[src/rtl/step_gen_pkg.sv]
// step_gen_pkg: shared FSM state encoding, run status codes and the step field width.
package step_gen_pkg;
    localparam int STEPS_W = 4;
    typedef enum logic [1:0] {IDLE = 2'd0, CLEAR = 2'd1, RUN = 2'd2, DONE = 2'd3} state_t;
    typedef enum logic [1:0] {OK = 2'd0, ABORTED = 2'd1, INVALID = 2'd2} status_t;
endpackage

[src/rtl/step_sequencer_if.sv]
// step_sequencer_if: run-command valid/ready channel into the step sequencer.
interface step_sequencer_if #(parameter int DIV_W = 16, parameter int REP_W = 8);
    import step_gen_pkg::*;
    logic               cmd_valid;
    logic               cmd_ready;
    logic [STEPS_W-1:0] cmd_steps;
    logic [DIV_W-1:0]   cmd_div;
    logic [REP_W-1:0]   cmd_reps;
    modport master (output cmd_valid, cmd_steps, cmd_div, cmd_reps, input cmd_ready);
    modport slave (input cmd_valid, cmd_steps, cmd_div, cmd_reps, output cmd_ready);
endinterface

[src/rtl/step_sequencer_prescaler.sv]
// tick_prescaler: counts 0..div-1 while enabled and pulses tick on the last count; div=0 acts as 1.
module tick_prescaler #(parameter int DIV_W = 16) (
    input  logic             clk,
    input  logic             rst,
    input  logic             clr,
    input  logic             en,
    input  logic [DIV_W-1:0] div,
    output logic             tick
);
    logic [DIV_W-1:0] cnt;
    logic [DIV_W-1:0] last;
    always_comb begin
        last = (div == '0) ? '0 : div - DIV_W'(1);
        tick = en && cnt == last;
    end
    always_ff @(posedge clk) begin
        if (rst || clr)
            cnt <= '0;
        else if (en)
            cnt <= tick ? '0 : cnt + DIV_W'(1);
    end
endmodule

[src/rtl/step_sequencer.sv]
// step_sequencer: accepts a run command, clears the step counter, then ticks it until it wraps reps times.
// Optional STEP_SEQ_PAUSE_EN adds a pause input that freezes ticking during RUN.
module step_sequencer
    import step_gen_pkg::*;
#(
    parameter int DIV_W = 16,
    parameter int REP_W = 8
) (
    input  logic               clk,
    input  logic               rst,
    step_sequencer_if.slave    cmd,
    input  logic               abort,
`ifdef STEP_SEQ_PAUSE_EN
    input  logic               pause,
`endif
    output logic               ctr_rst,
    output logic               ctr_tick,
    output logic [STEPS_W-1:0] ctr_steps,
    input  logic [STEPS_W-1:0] count_in,
    output logic               busy,
    output logic               done,
    output logic [1:0]         status,
    output logic [REP_W-1:0]   reps_done
);
    state_t           state, state_n;
    status_t          status_q, status_n;
    logic [DIV_W-1:0] div_q;
    logic [REP_W-1:0] reps_q, reps_inc;
    logic             pause_i, accept, wrap, tick_en;

`ifdef STEP_SEQ_PAUSE_EN
    assign pause_i = pause;
`else
    assign pause_i = 1'b0;
`endif

    assign cmd.cmd_ready = state == IDLE;
    assign accept        = cmd.cmd_valid && cmd.cmd_ready;
    assign busy          = state == CLEAR || state == RUN;
    assign done          = state == DONE;
    assign ctr_rst       = state == CLEAR;
    assign status        = status_q;
    // abort wins over a coincident tick, so it gates the prescaler enable itself
    assign tick_en       = state == RUN && !abort && !pause_i;
    assign wrap          = ctr_tick && count_in == ctr_steps - STEPS_W'(1);
    assign reps_inc      = (&reps_done) ? reps_done : reps_done + REP_W'(1);

    tick_prescaler #(.DIV_W(DIV_W)) u_presc (
        .clk  (clk),
        .rst  (rst),
        .clr  (state == CLEAR),
        .en   (tick_en),
        .div  (div_q),
        .tick (ctr_tick)
    );

    always_comb begin
        state_n  = state;
        status_n = status_q;
        case (state)
            IDLE: if (accept) begin
                state_n  = CLEAR;
                status_n = OK;
            end
            CLEAR: begin
                state_n  = abort ? DONE : (ctr_steps == '0 || reps_q == '0) ? DONE : RUN;
                status_n = abort ? ABORTED : (ctr_steps == '0 || reps_q == '0) ? INVALID : OK;
            end
            RUN: if (abort) begin
                state_n  = DONE;
                status_n = ABORTED;
            end else if (wrap && reps_inc == reps_q) begin
                state_n  = DONE;
                status_n = OK;
            end
            default: state_n = IDLE;
        endcase
    end

    always_ff @(posedge clk) begin
        if (rst) begin
            state     <= IDLE;
            status_q  <= OK;
            ctr_steps <= '0;
            div_q     <= '0;
            reps_q    <= '0;
            reps_done <= '0;
        end else begin
            state    <= state_n;
            status_q <= status_n;
            if (accept) begin
                ctr_steps <= cmd.cmd_steps;
                div_q     <= cmd.cmd_div;
                reps_q    <= cmd.cmd_reps;
                reps_done <= '0;
            end else if (wrap) begin
                reps_done <= reps_inc;
            end
        end
    end
endmodule

[src/flat_wrapper.sv]
// flat-port wrapper written by rule: the top's interface ports become plain ports
module step_sequencer_flat import step_gen_pkg::*;
#(
    parameter int DIV_W = 16,
    parameter int REP_W = 8
)
  (clk, rst, abort, ctr_rst, ctr_tick, ctr_steps, count_in, busy, done, status, reps_done, cmd_cmd_valid, cmd_cmd_steps, cmd_cmd_div, cmd_cmd_reps, cmd_cmd_ready);
  step_sequencer_if #(.DIV_W(DIV_W), .REP_W(REP_W)) cmd_i ();
  input  logic clk;
  input  logic rst;
  input  logic abort;
  output logic ctr_rst;
  output logic ctr_tick;
  output logic [STEPS_W-1:0] ctr_steps;
  input  logic [STEPS_W-1:0] count_in;
  output logic busy;
  output logic done;
  output logic [1:0] status;
  output logic [REP_W-1:0] reps_done;
  input wire logic [$bits(cmd_i.cmd_valid)-1:0] cmd_cmd_valid;
  input wire logic [$bits(cmd_i.cmd_steps)-1:0] cmd_cmd_steps;
  input wire logic [$bits(cmd_i.cmd_div)-1:0] cmd_cmd_div;
  input wire logic [$bits(cmd_i.cmd_reps)-1:0] cmd_cmd_reps;
  output wire logic [$bits(cmd_i.cmd_ready)-1:0] cmd_cmd_ready;
  assign cmd_i.cmd_valid = cmd_cmd_valid;
  assign cmd_i.cmd_steps = cmd_cmd_steps;
  assign cmd_i.cmd_div = cmd_cmd_div;
  assign cmd_i.cmd_reps = cmd_cmd_reps;
  assign cmd_cmd_ready = cmd_i.cmd_ready;
  step_sequencer #(.DIV_W(DIV_W), .REP_W(REP_W)) u_core (.clk(clk), .rst(rst), .cmd(cmd_i), .abort(abort), .ctr_rst(ctr_rst), .ctr_tick(ctr_tick), .ctr_steps(ctr_steps), .count_in(count_in), .busy(busy), .done(done), .status(status), .reps_done(reps_done));
endmodule
[config.mk]
export PLATFORM = asap7
export DESIGN_NAME = step_sequencer_flat
export DESIGN_NICKNAME = d
export VERILOG_FILES = /design/src/rtl/step_gen_pkg.sv /design/src/rtl/step_sequencer_if.sv /design/src/rtl/step_sequencer_prescaler.sv /design/src/rtl/step_sequencer.sv /design/src/flat_wrapper.sv
export SDC_FILE = /design/constraint.sdc
export NUM_CORES = 1
export LEC_CHECK = 0
export BUFFER_PORTS_ARGS = -buffer_cell BUFx2_ASAP7_75t_R
export CORE_MARGIN = 3
export CORE_UTILIZATION = 45
export CORNER = TC
export CTS_CLUSTER_SIZE = 25
export DETAILED_ROUTE_END_ITERATION = 8
export PLACE_DENSITY_LB_ADDON = 0.1
export SLEW_MARGIN = 20
export SYNTH_ARGS = -nofsm -noshare
export SYNTH_HDL_FRONTEND = slang
export SYNTH_HIERARCHICAL = 1
export SYNTH_MINIMUM_KEEP_SIZE = 0
export SYNTH_SLANG_ARGS = --single-unit
export TNS_END_PERCENT = 30
[constraint.sdc]
# times in ps, capacitances in fF
create_clock -name clk -period 520 [get_ports clk]
set_input_delay 78 -clock clk [delete_from_list [all_inputs] [get_ports clk]]
set_output_delay 78 -clock clk [all_outputs]
set_load 3 [all_outputs]
==> results by group, run 1 <==
Run status
  • Outcome: complete, no violations

Routing
  • Total wire length: 1430 µm
  • Post-route ant nets: 0
  • TritonRoute pass-1 iters: 4
  • Routed vias: 4747
  • Avg WL per Cell: 2.25 µm
  • Initial DRC count: 149
  • Detailed-route DRC error count: 0
  • Vias per cell: 7.46

Timing
  • Setup violations, final: 0
  • Final Hold Vio Count: 0
  • Final period utilization: 0.971
  • Min cycle time layout: 505 ps
  • Max-slew violation count: 0
  • F_max: 1980 MHz
  • Max-slew headroom: 0.447
  • Setup TNS: 0 ps
  • Tightest Pin Transition: 177 ps
  • Hold Slack: 34.8 ps
  • Final Skew: 5.45 ps

Job
  • Max-Cap Viols: 0

Yosys
  • Synthesized area per cell: 0.120 µm²
  • XOR/XNOR share of the synthesized area: 0.0816
  • Yosys reg bits: 56
  • Yosys top cell area share: 0.268
  • Post-synth ARST share: 0
  • Largest area contributor in the netlist: DFFHQNx1
  • Syn Inst Count: 507
  • Simple-gate area share of the yosys netlist: 0.261
  • Main combinational cell family by area after synthesis: compound AO/OA/AOI/OAI gates
  • Top cells by area, synth: DFFHQNx1 27%, OA211x2 7.3%, XNOR2x2 5.5%
  • Complex-gate fraction of the synthesized area: 0.276
  • Mapped Area: 60.9 µm²
  • Post-synthesis sequential area ratio: 0.268
  • Post-synthesis adder-cell area fraction: 0
  • Yosys cell types: 38
  • Synth warn: 34
  • Post-Syn Nets: 543
  • Ys flop type: DFFHQNx1

Cells and area
  • Antenna fix cells: 0
  • Most common cell after layout, fill and taps aside: INVx1
  • Final #Nets: 587
  • Area Growth Syn to Fin: 10.2%
  • Most frequent cells in the layout: 66 x INVx1, 56 x DFFHQNx1, 53 x BUFx2
  • Share of layout cells above drive strength 1: 0.395

Setup path
  • Worst path arrival time: 427 ps
  • Critical register-to-register path startpoint: u_core/div_q[1]
  • Worst reg-to-reg path cell count: 14
  • Worst R2R Setup Slack: 16 ps
  • R2R Path End: u_core/status[0]
  • Startpoint Class: register
  • CP required: 442 ps
  • Crit end category: output port
  • CP max FO: 8
  • Critical path class: register to output port

Clocking
  • Cts hold-fix bufs: 0
  • CTS tree: done
  • CTS Buf Count: 5
  • Clk buf depth: 2
  • CTS root buf: BUFx4
  • Worst-skew pair later-pin latency: 63 ps
  • Clock transition at path regs: 34 ps
  • CTS sink count: 56
  • CTS HTree Levels: 2

GRT
  • Gr ovfl total: 0
  • GR Util All Layers: 0.0554
  • First-pass GRT wire length: 2210 µm
  • Number of global-route vias before repair: 4379
  • Pin count of the biggest net entering global routing: 32

Die
  • FP Rows: 42
  • Num ports: 55
  • Die Ht: 17.6 µm
  • Die area: 311 µm²
  • DIE WIDTH: 17.6 µm
  • Initial core utilization: 0.463
  • Core area: 132 µm²

Pwr
  • PD cells: 7140 mW/mm²
  • Final Total Pwr: 479 µW
  • LEAKAGE: 0.0595 µW
  • Max IR drop VDD: 1.74 mV

Placement
  • Port Buf Inserts: 54
  • HPWL Detailed: 1120 µm
  • Placer Congestion: 0.548

Worst hold path
  • Hold Crit Start: rst
  • Worst hold stages: 2
  • Hold Path End: u_core/state[0]
  • Hold WC Path Type: input port to register
## report_power, final
part	total (µW)	internal, µW	switching (µW)
sequential	158	147	10.9
combinational	248	128	120
clock	73.3	28.3	44.9
total	479	304	176
## critical path: stages (launching register included)
cell      delay [ps]
DFFHQNx1          55
INVx1             12
OR5x1             52
OR4x2             61
BUFx3             32
NOR2x1            25
AOI21x1           16
OAI22x1           16
AND4x1            33
AND5x2            38
BUFx6f            21
## area by class of cell
type	count	area [µm²]
inverter	66	2.89
clock buffer	6	0.714
tap	84	2.45
fill	711	64.5
sequential	56	16.3
multi-input combinational	340	37.9
clock inverter	2	0.219
timing repair buffer	82	6.58
## worst max path at each step
stage / startpoint / slack, ps / depth (start not counted) / end
2_1_floorplan: u_core/div_q[0] / -9 / 17 / u_core/state[0]
3_3_place_gp: u_core/div_q[4] / 20 / 13 / u_core/status[0]
3_5_place_dp: u_core/div_q[4] / 15 / 14 / u_core/status[0]
4_1_cts: u_core/div_q[2] / 1 / 10 / ctr_tick
5_1_grt: u_core/div_q[1] / -0.1 / 11 / ctr_tick
6_report: u_core/div_q[1] / 15 / 10 / ctr_tick
## routing by layer
layer | vias to the layer above | part of all wire | global-route usage | wire, µm
M4 | 33 | 0.12 | 0.0353 | 178
M6 | 0 | 0 | 0 | 0
M5 | 0 | 0.045 | 0.0191 | 65
M7 | - | 0 | 0 | 0
M2 | 2594 | 0.36 | 0.110 | 516
M1 | 1889 | - | - | -
M3 | 231 | 0.47 | 0.106 | 671
## flip-flops by register name, summed over array words and instances (netlist names)
signal              count
u_core/ctr_steps        4
u_core/div_q           16
u_core/reps_done        8
u_core/reps_q           8
u_core/state            2
u_core/status           2
u_core/u_presc/cnt     16
## synthesized netlist by cell type, drive strengths merged, types with 16 or more instances
master / count
AND3: 19
AND4: 19
AO21: 38
BUF: 45
DFFHQN: 56
INV: 66
NAND2: 19
NOR2: 22
OA21: 16
OA211: 38
OAI21: 18
OR3: 27
OR4: 16
XNOR2: 21
## what timing repair did
item                                    4_1_cts  5_1_grt
endpoints found under the setup margin        0        5
resized for setup                             0        6
setup buffers                                 0        5
endpoints found under the hold margin         0        0
## metrics by stage
step / util / std cells / worst slack [ps] / instance area (µm²)
finish: 0.510 / 636 / 15.2 / 67.1
global route: 0.510 / 636 / -0.130 / 67.1
CTS: 0.505 / 631 / 1.29 / 66.5
detailed placement: 0.498 / 623 / 15.2 / 65.6
global placement: 0.498 / 623 / 19.6 / 65.6
floorplan: - / 507 / -8.68 / 61.4
## logic make-up (layout without fill, tap and decap cells)
family	after synthesis	in the layout
XOR/XNOR	31	31
AO/OA/AOI/OAI	147	147
AND/OR/NAND/NOR	162	162
flip-flops	56	56
buffers and inverters	111	156
Note: power is estimated with default switching activity, not from simulation.
==> run 2, diff against run 1 <==
- CORE_MARGIN: 3 -> default
==> run 2 against run 1 <==
Compared with the run above:
- global-route usage grew 3.2 points
- sequential share of layout area about the same
- largest power group unchanged
- largest cell class unchanged
- design area about the same
- highest routed layer unchanged
- routed wire length is 8.4% lower
==> results by group, run 2 (synthesis gave the netlist of run 1 again) <==
Placement
  • Cells after DPL: 625 (+0.32%)
  • Placer Congestion: 0.555 (+1.3%)
  • HPWL Detailed: 1000 µm (-11%)
  • Port Buf Inserts: 54 (unchanged)

Routing
  • Routed vias: 4690 (-1.2%)
  • Initial DRC count: 143 (-4.0%)
  • Post-route ant nets: 0 (unchanged)
  • Detailed-route DRC error count: 0 (unchanged)
  • Total wire length: 1310 µm (-8.4%)
  • Avg WL per Cell: 2.05 µm (-8.9%)
  • Vias per cell: 7.33 (-1.8%)
  • TritonRoute pass-1 iters: 3 (-1)

Timing
  • Final Skew: 4.17 ps (-1.28 ps)
  • F_max: 1970 MHz (-0.45%)
  • Hold Slack: 35.1 ps (+0.290 ps)
  • Final Hold Vio Count: 0 (unchanged)
  • Final period utilization: 0.975 (+0.00434)
  • Setup violations, final: 0 (unchanged)
  • Min cycle time layout: 507 ps (+2.26 ps)
  • Max-slew headroom: 0.440 (-0.00619)
  • RSZ-0062 raised after global routing: false
  • Max-slew violation count: 0 (unchanged)
  • Tightest Pin Transition: 179 ps (+1.98 ps)

Cells and area
  • Antenna fix cells: 0 (unchanged)
  • Area Growth Syn to Fin: 10.3% (about the same)
  • Final core utilization: 0.513 (+0.00283)
  • Final #Nets: 591 (+0.68%)
  • Share of layout cells above drive strength 1: 0.399 (+0.00435)
  • Most frequent cells in the layout: 65 x INVx1, 56 x BUFx2, 56 x DFFHQNx1
  • Largest registers: u_core/div_q x16, u_core/u_presc/cnt x16
  • Fin cells: 640 (+0.63%)
  • Most common cell after layout, fill and taps aside: INVx1

Setup path
  • Startpoint Class: register
  • Worst path arrival time: 565 ps (+139 ps)
  • Launch point of the worst path: u_core/div_q[1]
  • Crit end category: register
  • R2R Path End: u_core/status[0]
  • Critical register-to-register path startpoint: u_core/div_q[1]
  • Worst R2R Setup Slack: 13 ps (-3 ps)
  • CP max FO: 7 (-1)
  • Critical path class: register to register
  • CP required: 578 ps (+136 ps)
  • Worst reg-to-reg path cell count: 14 (unchanged)
  • End of the critical path: u_core/status[0]

Clocking
  • Clock transition at path regs: 29 ps (-5 ps)
  • CTS root buf: BUFx4
  • Clk buf depth: 2 (unchanged)
  • CTS sink count: 56 (unchanged)
  • CTS tree: done
  • Worst-skew pair later-pin latency: 61 ps (-2 ps)
  • CTS HTree Levels: 2 (unchanged)
  • CTS Buf Count: 5 (unchanged)
  • Cts hold-fix bufs: 0 (unchanged)

GRT
  • First-pass GRT wire length: 2080 µm (-6.0%)
  • Number of global-route vias before repair: 4318 (-1.4%)
  • Pin count of the biggest net entering global routing: 32 (unchanged)
  • Gr ovfl total: 0 (unchanged)
  • GR Util All Layers: 0.0873 (+0.0319)

Die
  • Initial core utilization: 0.465 (+0.00216)
  • Num ports: 55 (unchanged)
  • Die Ht: 13.6 µm (-23%)
  • Die area: 186 µm² (-40%)
  • Core area: 131 µm² (-0.46%)
  • FP Rows: 42 (unchanged)
  • DIE WIDTH: 13.6 µm (-23%)

Pwr
  • LEAKAGE: 0.0592 µW (-0.49%)
  • PD cells: 7030 mW/mm² (-1.6%)
  • Max IR drop VDD: 1.68 mV (-3.3%)

Worst hold path
  • Hold WC Path Type: input port to register
  • Hold Crit Start: rst

Run status
  • Outcome: complete, no violations

Job
  • Max-Cap Viols: 0 (unchanged)
-- run 2: cell types whose count changed in the layout (fill, tap and decap cells not counted) --
cell and delta:
BUFx10 -1, BUFx2 +3, BUFx3 +4, BUFx4f +2
BUFx6f -3, INVx1 -1, INVx2 +1, INVx5 -1
INVx6 -1, OR4x1 +1
-- run 2: worst min-delay path by stage --
stage	end	slack (ps)	cells after the start
floorplan	u_core/reps_done[7]	65	1
global placement	u_core/reps_done[7]	72	1
detailed placement	u_core/reps_done[7]	74	1
CTS	u_core/state[0]	34	2
global route	u_core/state[0]	33	2
finish	u_core/state[0]	35	2
-- run 2: area by class of cell --
type | count | area [µm²]
flip-flops and latches | 56 | 16.3
fillers | 735 | 63.9
multi-input cells | 341 | 38.0
inverters | 66 | 2.90
well taps | 84 | 2.45
repair buffers | 85 | 6.68
clock buffers | 8 | 0.773
-- run 2: power breakdown --
part | switching (µW) | internal, µW
combinational | 120 | 129
clock | 39.2 | 24.8
sequential | 10.8 | 147
total | 170 | 301
-- run 2: per-layer routing --
metal | vias to the layer above | share of wire | track usage | wire, µm
M5 | 0 | 0.024 | 0.0194 | 31
M1 | 1900 | - | - | -
M3 | 235 | 0.48 | 0.177 | 633
M6 | 0 | 0 | 0 | 0
M4 | 35 | 0.074 | 0.0247 | 97
M7 | - | 0 | 0 | 0
M2 | 2520 | 0.42 | 0.202 | 551
-- run 2: worst max-delay path, stage by stage (launching register included) --
cell,delay [ps]
DFFHQNx1,54
INVx1,12
OR5x1,55
BUFx3,30
OR4x1,41
XNOR2x2,36
AND3x1,24
OAI21x1,14
AND4x1,34
AND5x2,38
INVx2,9
AO221x1,37
OR4x1,36
OR4x1,47
AO32x1,36
-- run 2: metrics by stage --
step	setup slack [ps]	cell area, µm²	power (µW)	TNS [ps]
3_3_place_gp	15.3	65.7	404	0
6_report	13.0	67.2	472	0
3_5_place_dp	5.58	65.7	403	0
4_1_cts	0.423	66.5	463	0
2_1_floorplan	-8.68	61.4	374	-20.1
5_1_grt	0.481	67.2	488	0
-- run 2: what timing repair did --
action | in CTS | in global routing
resized for setup | 0 | 5
endpoints found under the setup margin | 0 | 6
setup buffers | 0 | 6
==> run 3, diff against run 2 <==
- CELL_PAD_IN_SITES_DETAIL_PLACEMENT: default -> 1
- CELL_PAD_IN_SITES_GLOBAL_PLACEMENT: default -> 1
- CORE_UTILIZATION: 45 -> 42
==> run 3 against run 2 <==
Compared with the run above:
- combinational power hardly changed
- core utilization decreased by 3.8 points
- sequential share of layout area fell by 0.15 points
- final cell count grew 0.63%
- critical path type is now register to output port
- largest power group unchanged
- highest routed layer unchanged
==> results by group, run 3 (synthesis gave the netlist of run 1 again) <==
GRT
  • GRT busiest layer: M2
  • GR Util All Layers: 0.0900 (+0.00267)
  • First-pass GRT wire length: 2280 µm (+9.9%)
  • M3 usage: 0.187 (+0.0102)
  • M2 GRT Util: 0.202 (about the same)
  • Pin count of the biggest net entering global routing: 32 (unchanged)
  • Number of global-route vias before repair: 4602 (+6.6%)
  • Gr ovfl total: 0 (unchanged)
  • GR M4 Demand/Resource: 0.0259 (+0.00119)

Pwr
  • Max IR drop VDD: 1.74 mV (+3.5%)
  • Sw Pwr: 175 µW (+2.8%)
  • LEAKAGE: 0.0595 µW (+0.50%)
  • Comb power frac: 0.510 (-0.019)
  • Final Total Pwr: 494 µW (+4.8%)
  • Flop pwr share: 0.320 (-0.015)
  • Internal: 319 µW (+5.9%)
  • Switching Share: 0.355 (-0.00666)
  • PD cells: 7310 mW/mm² (+4.1%)
  • Clock Power Share: 0.170 (+0.034)

Worst hold path
  • Hold Path End: u_core/state[0]
  • Hold WC Path Type: input port to register
  • Worst hold stages: 2 (unchanged)
  • Hold Crit Start: rst

Die
  • Num ports: 55 (unchanged)
  • FP Rows: 44 (+4.8%)
  • Die area: 197 µm² (+6.1%)
  • Core area: 142 µm² (+8.7%)
  • Die Ht: 14.0 µm (+3.0%)
  • Initial core utilization: 0.428 (-0.0371)
  • DIE WIDTH: 14.0 µm (+3.0%)

Cells and area
  • Most frequent cells in the layout: 66 x INVx1, 56 x DFFHQNx1, 55 x BUFx2
  • Area Growth Syn to Fin: 11.0%
  • Most common cell after layout, fill and taps aside: INVx1
  • Final #Nets: 591 (unchanged)
  • Share of layout cells above drive strength 1: 0.396 (-0.00360)
  • Largest registers: u_core/div_q x16, u_core/u_presc/cnt x16
  • Fin cells: 644 (+0.63%)
  • Post-route cell area: 67.6 µm² (+0.63%)
  • Antenna fix cells: 0 (unchanged)

Setup path
  • Crit end category: output port
  • Critical register-to-register path startpoint: u_core/div_q[4]
  • R2R Path End: u_core/state[0]
  • Startpoint Class: register
  • Worst path arrival time: 429 ps (-137 ps)
  • CP required: 442 ps (-136 ps)
  • CP Cell Sequence: INVx1 > OR5x1 > BUFx3 > OR4x1 > XNOR2x2 > AO22x1 > OAI21x1 > AND4x1 > AND5x2 > BUFx2
  • Max stage delay on crit path: 55 ps (about the same)
  • Worst reg-to-reg path cell count: 14 (unchanged)
  • Critical path buffer and inverter count: 3 (unchanged)
  • CP max FO: 6 (-1)
  • Crit path max-delay family: simple AND/OR/NAND/NOR gates
  • Critical path class: register to output port
  • Worst R2R Setup Slack: 15 ps (+2 ps)
  • Crit-path slowest cell: OR5x1

Routing
  • Routed vias: 4770 (+1.7%)
  • Initial DRC count: 119 (-17%)
  • Detailed-route DRC error count: 0 (unchanged)
  • Post-route ant nets: 0 (unchanged)
  • TritonRoute pass-1 iters: 4 (+1)
  • Avg WL per Cell: 2.23 µm (+8.6%)
  • Vias per cell: 7.41 (+1.1%)
  • Total wire length: 1440 µm (+9.3%)

Clocking
  • CTS Buf Count: 5 (unchanged)
  • CTS tree: done
  • Cts hold-fix bufs: 0 (unchanged)
  • CTS HTree Levels: 2 (unchanged)
  • Clock transition at path regs: 32 ps (+3 ps)
  • Worst-skew pair later-pin latency: 61 ps (about the same)
  • CTS sink count: 56 (unchanged)
  • Clk buf depth: 2 (unchanged)
  • CTS root buf: BUFx4

Timing
  • Final worst slack: 13.4 ps (+0.394 ps)
  • Final Skew: 4.31 ps (+0.137 ps)
  • Max-slew headroom: 0.421 (-0.0197)
  • Setup violations, final: 0 (unchanged)
  • Final period utilization: 0.974 (about the same)
  • Setup TNS: 0 ps (unchanged)
  • Max-slew violation count: 0 (unchanged)
  • Min cycle time layout: 507 ps (-0.394 ps)
  • Tightest Pin Transition: 185 ps (+6.32 ps)
  • F_max: 1970 MHz (about the same)
  • Final Hold Vio Count: 0 (unchanged)
  • RSZ-0062 raised after global routing: false

Placement
  • Placer Congestion: 0.560 (+0.83%)
  • Cells after DPL: 629 (+0.64%)
  • Post-place setup slack: 7.52 ps (+1.94 ps)
  • Placed cell areas: 65.8 µm² (+0.18%)
  • HPWL Detailed: 1110 µm (+10%)
  • Port Buf Inserts: 54 (unchanged)

Job
  • Max-Cap Viols: 0 (unchanged)

Run status
  • Outcome: complete, no violations
run 3: changes by cell type in the layout (fill, tap and decap cells not counted):
cell / before / now
BUFx3: 30 / 31
INVx1: 65 / 66
AO22x2: 1 / 0
BUFx4f: 2 / 1
INVx2: 1 / 0
AO22x1: 3 / 4
BUFx2: 56 / 55
BUFx24: 0 / 1
run 3: per-stage QoR:
step,util,hold slack (ps)
after floorplan,-,64.9
after global placement,0.462,73.2
after detailed placement,0.462,73.8
after CTS,0.470,32.7
after global routing,0.475,33.1
final,0.475,35.4
run 3: repair_timing:
item | in CTS | in global routing
gates resized for setup | 0 | 2
setup buffers | 0 | 6
endpoints found under the setup margin | 0 | 5
run 3: per-layer routing:
metal  up-vias  wire, µm
M1        1900         -
M2        2641       594
M3         197       712
M4          32        93
M5           0        34
M6           0         0
M7           -         0
run 3: final cells by class:
type | instances | area [µm²]
Inverter | 66 | 2.89
Timing Repair Buffer | 85 | 6.65
Fill cell | 1005 | 74.8
Multi-Input combinational cell | 341 | 38.0
Tap cell | 88 | 2.57
Clock buffer | 8 | 1.14
Sequential cell | 56 | 16.3
run 3: worst reg2reg max path, stage delays in order (launching register included):
cell and delay, ps:
DFFHQNx1 54, INVx1 12, OR5x1 55, BUFx3 29
OR4x1 41, XNOR2x2 35, AO22x1 32, OAI21x1 10
AND4x1 34, AND5x2 40, INVx1 10, AO221x1 37
OR4x1 36, OR4x1 47, AOI221x1 21
run 3: worst max-delay path by stage:
stage                    start         endpoint  slack [ps]  depth (start not counted)
2_1_floorplan  u_core/div_q[0]  u_core/state[0]          -9                         17
5_1_grt        u_core/div_q[1]  u_core/state[0]           2                         14
3_5_place_dp   u_core/div_q[4]  u_core/state[0]           8                         13
4_1_cts        u_core/div_q[4]         ctr_tick           3                          9
6_report       u_core/div_q[4]         ctr_tick          13                         10
3_3_place_gp   u_core/div_q[4]  u_core/state[0]          13                         13
run 3: power groups by stage:
stage	Clock [µW]	Combinational (µW)	Sequential, µW
2_1_floorplan	0	212	162
3_3_place_gp	0	241	164
3_5_place_dp	0	242	164
4_1_cts	85.1	243	158
5_1_grt	88.5	263	159
6_report	84.0	252	158
